[src/rtl/regfile_pkg.sv]
// Shared types and sizes for the register-file writeback arbiter.
// Optional WB_ARB_BYPASS_EN build lets an idle arbiter write an accepted request straight to the port.
package regfile_pkg;

  localparam int WORD_WIDTH    = 32;
  localparam int ADDRESS_WIDTH = 5;
  localparam int NUM_REGS      = 1 << ADDRESS_WIDTH;

  typedef struct packed {
    logic [ADDRESS_WIDTH-1:0] addr;
    logic [WORD_WIDTH-1:0]    data;
  } wb_req_t;

  typedef enum logic {
    SRC_ALU  = 1'b0,
    SRC_LOAD = 1'b1
  } src_e;

  // Relative age of the two slots; only meaningful while both are full.
  typedef enum logic [1:0] {
    AGE_SAME     = 2'd0,
    AGE_S0_OLDER = 2'd1,
    AGE_S1_OLDER = 2'd2
  } age_e;

  function automatic logic [NUM_REGS-1:0] reg_onehot(input logic [ADDRESS_WIDTH-1:0] a);
    logic [NUM_REGS-1:0] v;
    v    = '0;
    v[a] = 1'b1;
    return v;
  endfunction

endpackage

[src/rtl/regfile_wb_arbiter_if.sv]
// Bus between the two writeback sources, the arbiter and the register-file write port.
// Handshake: a write transfers at a rising edge where reqN_valid & reqN_ready; ready depends only on registered state.
interface regfile_wb_arbiter_if;
  import regfile_pkg::*;

  logic                     req0_valid;
  logic                     req0_ready;
  logic [ADDRESS_WIDTH-1:0] req0_addr;
  logic [WORD_WIDTH-1:0]    req0_data;
  logic                     req1_valid;
  logic                     req1_ready;
  logic [ADDRESS_WIDTH-1:0] req1_addr;
  logic [WORD_WIDTH-1:0]    req1_data;
  logic [ADDRESS_WIDTH-1:0] WA3;
  logic [WORD_WIDTH-1:0]    WD3;
  logic                     WEN;
  logic                     grant_id;
  logic [NUM_REGS-1:0]      pending_mask;
  age_e                     dbg_age;

  modport master (
    output req0_valid, req0_addr, req0_data, req1_valid, req1_addr, req1_data,
    input  req0_ready, req1_ready, WA3, WD3, WEN, grant_id, pending_mask, dbg_age
  );

  modport slave (
    input  req0_valid, req0_addr, req0_data, req1_valid, req1_addr, req1_data,
    output req0_ready, req1_ready, WA3, WD3, WEN, grant_id, pending_mask, dbg_age
  );

endinterface

[src/rtl/wb_hold_slot.sv]
// One-entry writeback holding buffer; writes to x0 complete the handshake but never fill.
module wb_hold_slot
  import regfile_pkg::*;
(
  input  logic    clk,
  input  logic    rst,
  input  logic    in_valid,
  input  wb_req_t in_req,
  input  logic    bypass,
  input  logic    drain,
  output logic    ready,
  output logic    full,
  output logic    fill,
  output wb_req_t req
);

  logic    full_q, full_d;
  wb_req_t req_q, req_d;

  assign ready = ~full_q;
  assign full  = full_q;
  assign req   = req_q;

  always_comb begin
    full_d = full_q;
    req_d  = req_q;
    fill   = in_valid & ~full_q & (in_req.addr != '0) & ~bypass;
    if (drain) full_d = 1'b0;
    if (fill) begin
      full_d = 1'b1;
      req_d  = in_req;
    end
  end

  always_ff @(posedge clk or posedge rst) begin
    if (rst) begin
      full_q <= 1'b0;
      req_q  <= '0;
    end else begin
      full_q <= full_d;
      req_q  <= req_d;
    end
  end

endmodule

[src/rtl/regfile_wb_arbiter.sv]
// Oldest-first, round-robin-on-tie arbiter sharing the register file write port between two sources.
// Build option WB_ARB_BYPASS_EN: requests accepted into an idle arbiter skip the slots (1-edge latency).
module regfile_wb_arbiter
  import regfile_pkg::*;
(
  input logic                 clk,
  input logic                 rst,
  regfile_wb_arbiter_if.slave bus
);

  wb_req_t req0_in, req1_in, slot0_req, slot1_req;
  logic    slot0_ready, slot1_ready, slot0_full, slot1_full, slot0_fill, slot1_fill;
  logic    drain0, drain1, byp0, byp1;

  age_e                     age_q, age_d;
  src_e                     rr_q, rr_d, gid_q, gid_d;
  logic                     wen_q, wen_d;
  logic [ADDRESS_WIDTH-1:0] wa3_q, wa3_d;
  logic [WORD_WIDTH-1:0]    wd3_q, wd3_d;
  logic [NUM_REGS-1:0]      mask;

  assign req0_in = {bus.req0_addr, bus.req0_data};
  assign req1_in = {bus.req1_addr, bus.req1_data};

  wb_hold_slot u_slot0 (
    .clk(clk), .rst(rst), .in_valid(bus.req0_valid), .in_req(req0_in), .bypass(byp0),
    .drain(drain0), .ready(slot0_ready), .full(slot0_full), .fill(slot0_fill), .req(slot0_req)
  );

  wb_hold_slot u_slot1 (
    .clk(clk), .rst(rst), .in_valid(bus.req1_valid), .in_req(req1_in), .bypass(byp1),
    .drain(drain1), .ready(slot1_ready), .full(slot1_full), .fill(slot1_fill), .req(slot1_req)
  );

`ifdef WB_ARB_BYPASS_EN
  logic want0, want1;
  assign want0 = bus.req0_valid & slot0_ready & (bus.req0_addr != '0);
  assign want1 = bus.req1_valid & slot1_ready & (bus.req1_addr != '0);
`endif

  // Grant selection and write-port next state.
  always_comb begin
    rr_d   = rr_q;
    drain0 = 1'b0;
    drain1 = 1'b0;
    byp0   = 1'b0;
    byp1   = 1'b0;
    wen_d  = 1'b0;
    wa3_d  = wa3_q;
    wd3_d  = wd3_q;
    gid_d  = gid_q;
    if (slot0_full && slot1_full) begin
      case (age_q)
        AGE_S0_OLDER: drain0 = 1'b1;
        AGE_S1_OLDER: drain1 = 1'b1;
        default: begin
          if (rr_q == SRC_ALU) drain0 = 1'b1;
          else                 drain1 = 1'b1;
          rr_d = (rr_q == SRC_ALU) ? SRC_LOAD : SRC_ALU;
        end
      endcase
    end else if (slot0_full) begin
      drain0 = 1'b1;
    end else if (slot1_full) begin
      drain1 = 1'b1;
    end
`ifdef WB_ARB_BYPASS_EN
    else if (want0 && want1) begin
      if (rr_q == SRC_ALU) byp0 = 1'b1;
      else                 byp1 = 1'b1;
      rr_d = (rr_q == SRC_ALU) ? SRC_LOAD : SRC_ALU;
    end else if (want0) begin
      byp0 = 1'b1;
    end else if (want1) begin
      byp1 = 1'b1;
    end
`endif
    if (drain0) begin
      wen_d = 1'b1; wa3_d = slot0_req.addr; wd3_d = slot0_req.data; gid_d = SRC_ALU;
    end else if (drain1) begin
      wen_d = 1'b1; wa3_d = slot1_req.addr; wd3_d = slot1_req.data; gid_d = SRC_LOAD;
    end else if (byp0) begin
      wen_d = 1'b1; wa3_d = bus.req0_addr; wd3_d = bus.req0_data; gid_d = SRC_ALU;
    end else if (byp1) begin
      wen_d = 1'b1; wa3_d = bus.req1_addr; wd3_d = bus.req1_data; gid_d = SRC_LOAD;
    end
  end

  // A slot that fills next to a slot that stays full is the younger one.
  always_comb begin
    age_d = age_q;
    if (slot0_fill && slot1_fill)                 age_d = AGE_SAME;
    else if (slot0_fill && slot1_full && !drain1) age_d = AGE_S1_OLDER;
    else if (slot1_fill && slot0_full && !drain0) age_d = AGE_S0_OLDER;
  end

  always_ff @(posedge clk or posedge rst) begin
    if (rst) begin
      age_q <= AGE_SAME;
      rr_q  <= SRC_ALU;
      gid_q <= SRC_ALU;
      wen_q <= 1'b0;
      wa3_q <= '0;
      wd3_q <= '0;
    end else begin
      age_q <= age_d;
      rr_q  <= rr_d;
      gid_q <= gid_d;
      wen_q <= wen_d;
      wa3_q <= wa3_d;
      wd3_q <= wd3_d;
    end
  end

  always_comb begin
    mask = '0;
    if (slot0_full) mask = mask | reg_onehot(slot0_req.addr);
    if (slot1_full) mask = mask | reg_onehot(slot1_req.addr);
    if (wen_q)      mask = mask | reg_onehot(wa3_q);
    mask[0] = 1'b0;
  end

  assign bus.req0_ready   = slot0_ready;
  assign bus.req1_ready   = slot1_ready;
  assign bus.WA3          = wa3_q;
  assign bus.WD3          = wd3_q;
  assign bus.WEN          = wen_q;
  assign bus.grant_id     = gid_q;
  assign bus.pending_mask = mask;
  assign bus.dbg_age      = age_q;

endmodule

[src/flat_wrapper.sv]
// flat-port wrapper written by rule: the top's interface ports become plain ports
module regfile_wb_arbiter_flat import regfile_pkg::*;
  (clk, rst, bus_req0_valid, bus_req0_addr, bus_req0_data, bus_req1_valid, bus_req1_addr, bus_req1_data, bus_req0_ready, bus_req1_ready, bus_WA3, bus_WD3, bus_WEN, bus_grant_id, bus_pending_mask, bus_dbg_age);
  regfile_wb_arbiter_if bus_i ();
  input logic clk;
  input logic rst;
  input wire logic [$bits(bus_i.req0_valid)-1:0] bus_req0_valid;
  input wire logic [$bits(bus_i.req0_addr)-1:0] bus_req0_addr;
  input wire logic [$bits(bus_i.req0_data)-1:0] bus_req0_data;
  input wire logic [$bits(bus_i.req1_valid)-1:0] bus_req1_valid;
  input wire logic [$bits(bus_i.req1_addr)-1:0] bus_req1_addr;
  input wire logic [$bits(bus_i.req1_data)-1:0] bus_req1_data;
  output wire logic [$bits(bus_i.req0_ready)-1:0] bus_req0_ready;
  output wire logic [$bits(bus_i.req1_ready)-1:0] bus_req1_ready;
  output wire logic [$bits(bus_i.WA3)-1:0] bus_WA3;
  output wire logic [$bits(bus_i.WD3)-1:0] bus_WD3;
  output wire logic [$bits(bus_i.WEN)-1:0] bus_WEN;
  output wire logic [$bits(bus_i.grant_id)-1:0] bus_grant_id;
  output wire logic [$bits(bus_i.pending_mask)-1:0] bus_pending_mask;
  output wire logic [$bits(bus_i.dbg_age)-1:0] bus_dbg_age;
  assign bus_i.req0_valid = bus_req0_valid;
  assign bus_i.req0_addr = bus_req0_addr;
  assign bus_i.req0_data = bus_req0_data;
  assign bus_i.req1_valid = bus_req1_valid;
  assign bus_i.req1_addr = bus_req1_addr;
  assign bus_i.req1_data = bus_req1_data;
  assign bus_req0_ready = bus_i.req0_ready;
  assign bus_req1_ready = bus_i.req1_ready;
  assign bus_WA3 = bus_i.WA3;
  assign bus_WD3 = bus_i.WD3;
  assign bus_WEN = bus_i.WEN;
  assign bus_grant_id = bus_i.grant_id;
  assign bus_pending_mask = bus_i.pending_mask;
  assign bus_dbg_age = bus_i.dbg_age;
  regfile_wb_arbiter u_core (.clk(clk), .rst(rst), .bus(bus_i));
endmodule
[config.mk]
export PLATFORM = asap7
export DESIGN_NAME = regfile_wb_arbiter_flat
export DESIGN_NICKNAME = d
export VERILOG_FILES = /design/src/rtl/regfile_pkg.sv /design/src/rtl/regfile_wb_arbiter_if.sv /design/src/rtl/wb_hold_slot.sv /design/src/rtl/regfile_wb_arbiter.sv /design/src/flat_wrapper.sv
export SDC_FILE = /design/constraint.sdc
export NUM_CORES = 1
export LEC_CHECK = 0
export BUFFER_PORTS_ARGS = -buffer_cell BUFx4_ASAP7_75t_R
export CAP_MARGIN = 0
export CORE_UTILIZATION = 55
export CORNER = BC
export CTS_BUF_LIST = BUFx16f_ASAP7_75t_R
export DETAILED_ROUTE_END_ITERATION = 6
export PLACE_DENSITY = 0.77
export SYNTH_ARGS = -nofsm -noshare
export SYNTH_HDL_FRONTEND = slang
export SYNTH_HIERARCHICAL = 1
export SYNTH_MINIMUM_KEEP_SIZE = 0
export SYNTH_SLANG_ARGS = --single-unit
[constraint.sdc]
# times in ps, capacitances in fF
create_clock -name clk -period 565 [get_ports clk]
set_input_delay 169.5 -clock clk [delete_from_list [all_inputs] [get_ports clk]]
set_output_delay 169.5 -clock clk [all_outputs]
set_load 0.5 [all_outputs]
==> reports/qor.yml, run 1 <==
initial_core_util: 0.565
dpl_cell_area_um2: 123
critical_path.reg2reg.startpoint: "u_core/u_slot0/full$_DFFE_PP0P_"
route.m4.wl_um: 349
max-vdd-ir-drop_uv: 6250
mostFrequentLayoutCells: "INVx1 (205), BUFx4 (151), DFFASRHQNx1 (118), TIEHIx1 (118), AO21x1 (86)"
timing.hold.ws_ps: 39.1
hold_path_depth: 1
detailedPlacementHpwl_mm: 1.69
first_global_vias: 7402
die_h_um: 15.8
clk_latency_ps: 49
p_leak_nw: 66.0
cts-root-to-sink-buffers: 2
layout_cell_area_excl_fill_um2: 130
finalHoldViolations: 0
worst_hold_path_type: "flip-flop to flip-flop"
layout_worst_path_cycle_share: 0.749
wire_length_of_the_first_global_routing_pass_mm: 3.70
synth-seq-area-share: 0.428
synthesis.instances: 813
drt_wl_total_mm: 2.32
critical_path_peak_fanout: 37
netlist.area_leader.share: 0.428
path_cells: "INVx2 > INVx4 > NOR3x1 > AO22x1 > AO21x1 > BUFx4"
post_drt_wl_per_cell_um: 2.00
fp-row-count: 50
vias: 8244
yosysWarningCount: 35
grt_start_max_net_pins: 73
m2_length_um: 819
worst_slew_margin_relative_to_its_limit: 0.165
initialDrtViolationCount: 303
cts.clk_slew.worst_paths_ps: 10
maxCapViolations: 0
drt_first_pass_iters: 4
achievable-frequency_ghz: 2.36
rsz_0062_raised_after_global_routing: "false"
setup.reg_to_reg.worst_slack_ps: 228
route.detailed.drc: 0
syn_avg_cell_area_um2: 0.129
grt.total_usage: 0.115
power.density_nw_per_um2: 16700
finalSetupViolations: 0
filler_cells_inserted: 984
run_status: "finished, final reports clean"
worst_path_max_delay_cell: "DFFASRHQNx1"
multi_input_area_um2: 44.9
synth_area_leaders: "DFFASRHQNx1 (43%), INVx1 (8.6%), AOI21x1 (7.3%)"
place_inst: 1127
gpl.final_weighted_congestion: 0.586
timing.critical_path.arrival_ps: 254
worst_r2r_endpoint: "u_core/bus.WA3[3]$_DFFE_PP0P_"
io_buffer_count: 151
critical_path.startpoint_type: "flip-flop"
clock-sinks: 118
drive_above_1_share: 0.241
tritoncts: "done"
required_ps: 396
cts.repair_timing.setup_buffer_count: 0
finalMaxSlewViolations: 0
max_slew.worst_pin.slew_ps: 267
design.core.area_um2: 185
hold-path-endpoint: "u_core/u_slot0/req[36]$_DFFE_PP0P_"
worst_setup_path_end_kind: "primary output"
viasPerCell: 7.11
path_class: "flip-flop to primary output"
regArea_um2: 44.7
m3_wirelength_mm: 1.06
fin_skew_ps: 8.18
critPathMaxStageDelay_ps: 52
total_power_mw: 2.18
synth.ff_latch_count: 118
cts_inserted_buffers: 17
antenna_violating_nets_post_route: 0
cts_max_level: 4
synthDistinctLibCells: 36
antenna_cells: 0
syn-cell-area_um2: 105
worst_r2r_path_depth: 6
min_clock_period_post_route_ps: 423
cts-root-buf: "BUFx16f"
area_growth_pct: 24.8
dp_slack_ps: 170
die_area_um2: 249
final.setup.worst_slack_ps: 142
num-nets-final: 1124
postLayoutCoreUtil: 0.705
globalRouteOverflowTotal: 0
logic_depth_of_the_worst_path_buffers_included: 6
min-delay-start: "u_core/u_slot0/req[36]$_DFFE_PP0P_"
worst_path_top_cell_family_by_delay: "buffers and inverters"
mostFrequentLayoutCell: "INVx1"
boundaryPins: 153
synth_area_leader_cell: "DFFASRHQNx1"
chipWidth_um: 15.8
cp.buffers_inverters: 3
post_cts.resized_instances: 0
layout.cells.non_filler: 1159
setup_total_negative_slack_ps: 0
cts-hold-fix-buffers: 0
sequential cells by signal (all words and copies together) (netlist names):
register             cells
u_core/bus.WA3           5
u_core/bus.WD3          32
u_core/bus.WEN           1
u_core/bus.dbg_age       2
u_core/bus.grant_id      1
u_core/rr_q              1
u_core/u_slot0/full      1
u_core/u_slot0/req      37
u_core/u_slot1/full      1
u_core/u_slot1/req      37
cell usage after synthesis:
library cell,number
OAI21x1,7
OR2x2,1
NAND2x1,3
AO222x2,2
AND3x1,37
AOI221x1,1
AOI21x1,65
NAND3x2,2
NOR2x1,2
OR5x2,2
INVx1,206
AO221x1,7
OR3x1,3
OAI22x1,8
NOR2x2,2
BUFx2,38
AO32x1,39
AO21x1,86
OA21x2,2
AO22x1,22
OR4x1,8
BUFx3,4
BUFx12f,2
NOR3x1,1
INVx4,1
XNOR2x2,2
INVx2,2
BUFx6f,13
AO21x2,9
AND4x1,71
NAND2x2,3
OA211x2,1
DFFASRHQNx1,118
AND2x2,39
TIEHIx1,3
TIELOx1,1
layer usage:
layer / vias to the layer above / global-route usage / part of all wire
M5: 0 / 0.0342 / 0.041
M1: 3110 / - / -
M6: 0 / 0 / 0
M2: 4321 / 0.291 / 0.35
M3: 716 / 0.209 / 0.46
M7: - / 0 / 0
M4: 97 / 0.0359 / 0.15
report_power, final:
group	internal (mW)	switching, mW	leakage [nW]
Sequential	0.571	0.127	14.3
Combinational	0.514	0.491	45.1
Clock	0.293	0.180	6.68
cells by family after synthesis:
logic type	synth area share
flops	0.428
simple gates	0.165
buf+inv	0.141
xor+xnor	0.00307
compound gates	0.261
other cells	0.00167
area by class of cell:
class,count,share of cell area
clock inverter,15,0.0175
multi-input combinational,425,0.344
sequential,118,0.343
timing repair buffer,154,0.120
clock buffer,17,0.0418
tie,121,0.0406
inverter,209,0.0707
tap,100,0.0223
how the worst max path moves through the flow:
stage               slack (ps)                                 to                       startpoint
CTS                        141               bus_pending_mask[20]  u_core/u_slot0/full$_DFFE_PP0P_
detailed placement         170  u_core/bus.dbg_age[1]$_DFFE_PP0P_                 bus_req1_addr[3]
global placement           170  u_core/bus.dbg_age[1]$_DFFE_PP0P_                 bus_req1_addr[3]
finish                     142               bus_pending_mask[20]  u_core/u_slot0/full$_DFFE_PP0P_
global route               128               bus_pending_mask[20]  u_core/u_slot0/full$_DFFE_PP0P_
floorplan                  239               bus_pending_mask[25]  u_core/u_slot0/full$_DFFE_PP0P_
No activity file was read; power rests on OpenSTA's default activity.
==> run 2: changes to the inputs <==
- clock period: 565 -> 400 ps (I/O delays scaled with it)
==> run 2 against run 1 <==
Clock skew shrank 0.10 ps; routed wire length grew 1.1%; sequential share of layout area barely moved; register-to-register slack worse by 140 ps; die area did not move; global-route usage about the same; combinational power up 43%; first-iteration DRC count fell by 11%; non-clock buffer count rose by 8; power grew 41%; utilization down 0.055 points; critical path type unchanged; largest power group unchanged; highest routed layer unchanged.
==> reports/qor.yml, run 2 (same netlist as run 1, synthesis figures left out) <==
antenna_violating_nets_post_route: 0  # unchanged
finalSetupViolations: 0  # unchanged
drt_wl_total_mm: 2.34  # +1.1%
cts.repair_timing.setup_buffer_count: 0  # unchanged
p_leak_nw: 66.6  # +0.77%
min_clock_period_post_route_ps: 350
switching_share: 0.366  # -0.00104
critPathMaxStageDelay_ps: 53  # about the same
antenna_cells: 0  # unchanged
dpl_cell_area_um2: 123  # +0.57%
grt.total_usage: 0.115  # +0.000254
place_inst: 1135  # +0.71%
timing.hold.ws_ps: 39.2  # +0.118 ps
power_report.internal_total_mw: 1.94  # +41%
cts_max_level: 4  # unchanged
gpl.final_weighted_congestion: 0.582  # -0.80%
cts-hold-fix-buffers: 0  # unchanged
cts.clk_slew.worst_paths_ps: 9  # about the same
num-nets-final: 1132  # +0.71%
worst_path_top_cell_family_by_delay: "flip-flops"
drive_above_1_share: 0.246  # +0.00476
cp.buffers_inverters: 2  # -1
io_buffer_count: 151  # unchanged
max-vdd-ir-drop_uv: 7450  # +19%
first_global_vias: 7369  # -0.45%
initialDrtViolationCount: 271  # -11%
wire_length_of_the_first_global_routing_pass_mm: 3.67  # -0.62%
grt_start_max_net_pins: 72  # -1.4%
boundaryPins: 153  # unchanged
layout.cells.non_filler: 1167  # +0.69%
clock_power_frac: 0.213  # -0.005
worst_setup_path_end_kind: "primary output"
globalRouteOverflowTotal: 0  # unchanged
required_ps: 280  # -115 ps
path_cells: "INVx2 > NAND2x2 > NOR2x2 > AO22x1 > AO21x1 > BUFx4"
chipWidth_um: 15.8  # unchanged
worst_path_max_delay_cell: "DFFASRHQNx1"
setup_total_negative_slack_ps: 0  # unchanged
tritoncts: "done"
post_drt_wl_per_cell_um: 2.01  # +0.39%
die_area_um2: 249  # unchanged
min-delay-start: "u_core/u_slot0/req[36]$_DFFE_PP0P_"
filler_cells_inserted: 1023  # +4.0%
critical_path.reg2reg.startpoint: "u_core/u_slot0/full$_DFFE_PP0P_"
area_growth_pct: 24.7  # about the same
fin_skew_ps: 8.07  # -0.103 ps
critical_path.startpoint_type: "flip-flop"
critical_path_peak_fanout: 12  # -68%
drt_first_pass_iters: 4  # unchanged
run_status: "finished, final reports clean"
initial_core_util: 0.565  # unchanged
postLayoutCoreUtil: 0.704  # about the same
power.density_nw_per_um2: 23500  # +41%
maxCapViolations: 0  # unchanged
dp_slack_ps: 96.1  # -74.0 ps
achievable-frequency_ghz: 2.86
worst_hold_path_type: "flip-flop to flip-flop"
vias: 8336  # +1.1%
clock-sinks: 118  # unchanged
cts-root-to-sink-buffers: 2  # unchanged
layout_cell_area_excl_fill_um2: 130  # about the same
worst_slew_margin_relative_to_its_limit: 0.454  # +0.289
total_power_mw: 3.06  # +41%
switching_power_mw: 1.12  # +40%
cts_inserted_buffers: 17  # unchanged
mostFrequentLayoutCell: "INVx1"
cts-root-buf: "BUFx16f"
finalHoldViolations: 0  # unchanged
mostFrequentLayoutCells: "INVx1 (206), BUFx4 (151), DFFASRHQNx1 (118), TIEHIx1 (118), AO21x1 (86)"
final.setup.worst_slack_ps: 50.2  # -91.7 ps
layout_worst_path_cycle_share: 0.874
max_slew.worst_pin.slew_ps: 175  # -92.6 ps
die_h_um: 15.8  # unchanged
p_seq_frac: 0.322  # about the same
rsz_0062_raised_after_global_routing: "false"
fp-row-count: 50  # unchanged
timing.critical_path.arrival_ps: 230  # -24 ps
crit_path_start: "u_core/u_slot0/full$_DFFE_PP0P_"
post_cts.resized_instances: 0  # unchanged
finalMaxSlewViolations: 0  # unchanged
path_class: "flip-flop to primary output"
clk_latency_ps: 50  # about the same
route.detailed.drc: 0  # unchanged
combinationalPowerShare: 0.465  # +0.003
design.core.area_um2: 185  # unchanged
detailedPlacementHpwl_mm: 1.71  # +1.5%
viasPerCell: 7.14  # +0.42%
[run 2: cell count changes in the layout (fill, tap and decap cells not counted)]
cell and change:
BUFx3 +8, CKINVDCx5p33 -2, INVx3 +2, CKINVDCx6p67 -1, INVx1 +1
[run 2: cell type report]
class	count	area, um^2	share of cell area
clock buffer	17	5.45	0.0418
clock inverter	15	1.49	0.0114
inverter	209	9.23	0.0708
multi-input combinational	425	44.9	0.344
sequential	118	44.7	0.343
tap	100	2.92	0.0224
tie	121	5.29	0.0406
timing repair buffer	162	16.4	0.126
[run 2: path summary, 6_finish.rpt]
kind | end | slack [ps] | cells after the start
max in group asynchronous | u_core/bus.WA3[0]$_DFFE_PP0P_ | 204 | 3
max | bus_pending_mask[21] | 50 | 6
min in group asynchronous | u_core/u_slot1/req[15]$_DFFE_PP0P_ | 102 | 3
min reg2reg | u_core/u_slot0/req[36]$_DFFE_PP0P_ | 39 | 1
min | u_core/u_slot0/req[36]$_DFFE_PP0P_ | 39 | 1
max reg2reg | u_core/bus.WD3[31]$_DFFE_PP0P_ | 87 | 7
[run 2: power groups by stage]
stage | clock network [mW] | logic, mW | registers (mW)
after floorplan | 0 | 1.18 | 0.948
after global placement | 0 | 1.40 | 0.991
after detailed placement | 0 | 1.41 | 0.993
after CTS | 0.653 | 1.42 | 0.988
after global routing | 0.669 | 1.49 | 1.00
final | 0.651 | 1.43 | 0.987
[run 2: routing by layer]
metal	global-route usage	vias to the layer above	wire, um
M3	0.211	727	1080
M2	0.284	4378	822
M4	0.0433	104	348
M7	0	-	0
M5	0.0327	0	88
M1	-	3127	-
M6	0	0	0
[run 2: worst register-to-register path: stages (launching register included)]
cell and delay [ps]:
DFFASRHQNx1 54, INVx2 33, BUFx3 50, OAI21x1 36, AOI21x1 15, NOR2x1 43, BUFx3 52, AO21x1 23
==> run 3: changes to the inputs <==
--- a/config.mk
+++ b/config.mk
@@ -13,4 +13,5 @@
 export DETAILED_ROUTE_END_ITERATION = 6
 export PLACE_DENSITY = 0.77
+export SETUP_SLACK_MARGIN = 5.0
 export SYNTH_ARGS = -nofsm -noshare
 export SYNTH_HDL_FRONTEND = slang
==> constraint.sdc (replaced) <==
# times in ps, capacitances in fF
create_clock -name clk -period 400 [get_ports clk]
set_input_delay 80 -clock clk [delete_from_list [all_inputs] [get_ports clk]]
set_output_delay 80 -clock clk [all_outputs]
set_load 0.5 [all_outputs]
==> run 3 against run 2 <==
Non-clock buffer count down 5; final cell count down 0.51%; via count fell by 0.96%; utilization fell by 0.44 points; critical path depth did not move; largest cell class unchanged.
==> reports/qor.yml, run 3 (same netlist as run 1, synthesis figures left out) <==
cts-root-buf: "BUFx16f"
layout_cell_area_excl_fill_um2: 130  # -0.63%
io_buffer_count: 151  # unchanged
run_status: "finished, final reports clean"
finalMaxSlewViolations: 0  # unchanged
timing.critical_path.arrival_ps: 253  # +23 ps
cts_inserted_buffers: 17  # unchanged
layout_worst_path_cycle_share: 0.832  # -0.0424
grt_start_max_net_pins: 75  # +4.2%
cts_max_level: 4  # unchanged
critical_path_peak_fanout: 37  # +25
tritoncts: "done"
fin_skew_ps: 9.35  # +1.27 ps
fp-row-count: 50  # unchanged
required_ps: 320  # +40 ps
worst_slew_margin_relative_to_its_limit: 0.260  # -0.194
power_report.internal_total_mw: 1.94  # -0.33%
clock_power_frac: 0.209  # -0.004
total_power_mw: 3.04  # -0.68%
achievable-frequency_ghz: 3.00  # +5.1%
first_global_vias: 7418  # +0.66%
worst_hold_path_type: "flip-flop to flip-flop"
die_area_um2: 249  # unchanged
worst_r2r_path_depth: 7  # unchanged
mostFrequentLayoutCells: "INVx1 (206), BUFx4 (151), DFFASRHQNx1 (118), TIEHIx1 (118), AO21x1 (86)"
p_leak_nw: 65.9  # -0.99%
dpl_cell_area_um2: 123  # -0.35%
maxCapViolations: 0  # unchanged
cts-root-to-sink-buffers: 2  # unchanged
clk_latency_ps: 48  # -2 ps
cp.buffers_inverters: 3  # +1
viasPerCell: 7.11  # -0.45%
p_seq_frac: 0.325  # +0.003
cts-hold-fix-buffers: 0  # unchanged
critPathMaxStageDelay_ps: 54  # about the same
detailedPlacementHpwl_mm: 1.70  # -0.81%
initial_core_util: 0.565  # unchanged
mostFrequentLayoutCell: "INVx1"
min_clock_period_post_route_ps: 333  # -17.0 ps
design.core.area_um2: 185  # unchanged
switching_power_mw: 1.11  # -1.3%
drive_above_1_share: 0.241  # -0.00427
drt_wl_total_mm: 2.31  # -1.2%
final.setup.worst_slack_ps: 67.2  # +17.0 ps
post_drt_wl_per_cell_um: 1.99  # -0.73%
grt.total_usage: 0.114  # -0.00155
vias: 8256  # -0.96%
logic_depth_of_the_worst_path_buffers_included: 6  # unchanged
worst_path_max_delay_cell: "DFFASRHQNx1"
area_growth_pct: 23.9
path_cells: "INVx2 > INVx4 > NOR3x1 > AO22x1 > AO21x1 > BUFx4"
layout.cells.non_filler: 1161  # -0.51%
boundaryPins: 153  # unchanged
hold_path_depth: 1  # unchanged
drt_first_pass_iters: 4  # unchanged
antenna_violating_nets_post_route: 0  # unchanged
chipWidth_um: 15.8  # unchanged
route.detailed.drc: 0  # unchanged
path_class: "flip-flop to primary output"
cts.repair_timing.setup_buffer_count: 0  # unchanged
power.density_nw_per_um2: 23500  # about the same
wire_length_of_the_first_global_routing_pass_mm: 3.66  # -0.41%
post_cts.resized_instances: 0  # unchanged
max-vdd-ir-drop_uv: 8200  # +10%
worst_setup_path_end_kind: "primary output"
finalHoldViolations: 0  # unchanged
cts.clk_slew.worst_paths_ps: 8  # about the same
clock-sinks: 118  # unchanged
setup.reg_to_reg.worst_slack_ps: 101  # +13 ps
globalRouteOverflowTotal: 0  # unchanged
die_h_um: 15.8  # unchanged
timing.hold.ws_ps: 38.6  # -0.557 ps
gpl.final_weighted_congestion: 0.578  # -0.57%
dp_slack_ps: 91.4  # -4.75 ps
max_slew.worst_pin.slew_ps: 237  # +62.0 ps
worst_path_top_cell_family_by_delay: "buffers and inverters"
combinationalPowerShare: 0.465  # about the same
switching_share: 0.363  # -0.00226
antenna_cells: 0  # unchanged
place_inst: 1130  # -0.44%
postLayoutCoreUtil: 0.700  # -0.00441
setup_total_negative_slack_ps: 0  # unchanged
initialDrtViolationCount: 268  # -1.1%
rsz_0062_raised_after_global_routing: "false"
critical_path.startpoint_type: "flip-flop"
num-nets-final: 1127  # -0.44%
filler_cells_inserted: 1008  # -1.5%
finalSetupViolations: 0  # unchanged
==> run 3: cell count changes in the layout (fill, tap and decap cells not counted) <==
cell / change
INVx4: +2
INVx2: +2
BUFx3: -5
CKINVDCx5p33: -1
INVx5: -2
INVx3: -2
==> run 3: area by class of cell <==
type                            instances  area (um^2)  area share
Sequential cell                       118         44.7       0.345
Inverter                              209         9.23      0.0712
Clock buffer                           17         5.45      0.0421
Tie cell                              121         5.29      0.0409
Clock inverter                         14         1.11     0.00855
Tap cell                              100         2.92      0.0225
Multi-Input combinational cell        425         44.9       0.346
Timing Repair Buffer                  157         15.9       0.123
==> run 3: power groups by stage <==
| stage | Combinational (mW) | Sequential (mW) | Clock (mW) |
|---|---|---|---|
| after floorplan | 1.18 | 0.948 | 0 |
| after global placement | 1.39 | 0.994 | 0 |
| after detailed placement | 1.41 | 0.994 | 0 |
| after CTS | 1.41 | 0.989 | 0.639 |
| after global routing | 1.48 | 1.00 | 0.658 |
| final | 1.42 | 0.990 | 0.637 |
==> run 3: layer usage <==
metal	up-vias	wire, um	global-route usage
M6	0	0	0
M7	-	0	0
M3	717	1030	0.205
M1	3115	-	-
M4	103	349	0.0348
M2	4321	821	0.288
M5	0	107	0.0370
==> run 3: final timing paths <==
| path | from | to |
|---|---|---|
| min reg2reg | u_core/u_slot0/req[36]$_DFFE_PP0P_ | u_core/u_slot0/req[36]$_DFFE_PP0P_ |
| max | u_core/u_slot0/full$_DFFE_PP0P_ | bus_pending_mask[20] |
| max reg2reg | u_core/u_slot0/full$_DFFE_PP0P_ | u_core/bus.WD3[20]$_DFFE_PP0P_ |
| min in group asynchronous | rst | u_core/bus.WD3[13]$_DFFE_PP0P_ |
| max in group asynchronous | rst | u_core/rr_q$_DFFE_PP0P_ |
| min | u_core/u_slot0/req[36]$_DFFE_PP0P_ | u_core/u_slot0/req[36]$_DFFE_PP0P_ |
==> run 3: worst reg2reg max path, stage delays in order (launching register included) <==
cell and delay (ps):
DFFASRHQNx1 55, INVx2 31, BUFx3 53, OAI21x1 35, AOI21x1 15, NOR2x1 40, BUFx3 44, AO21x1 24
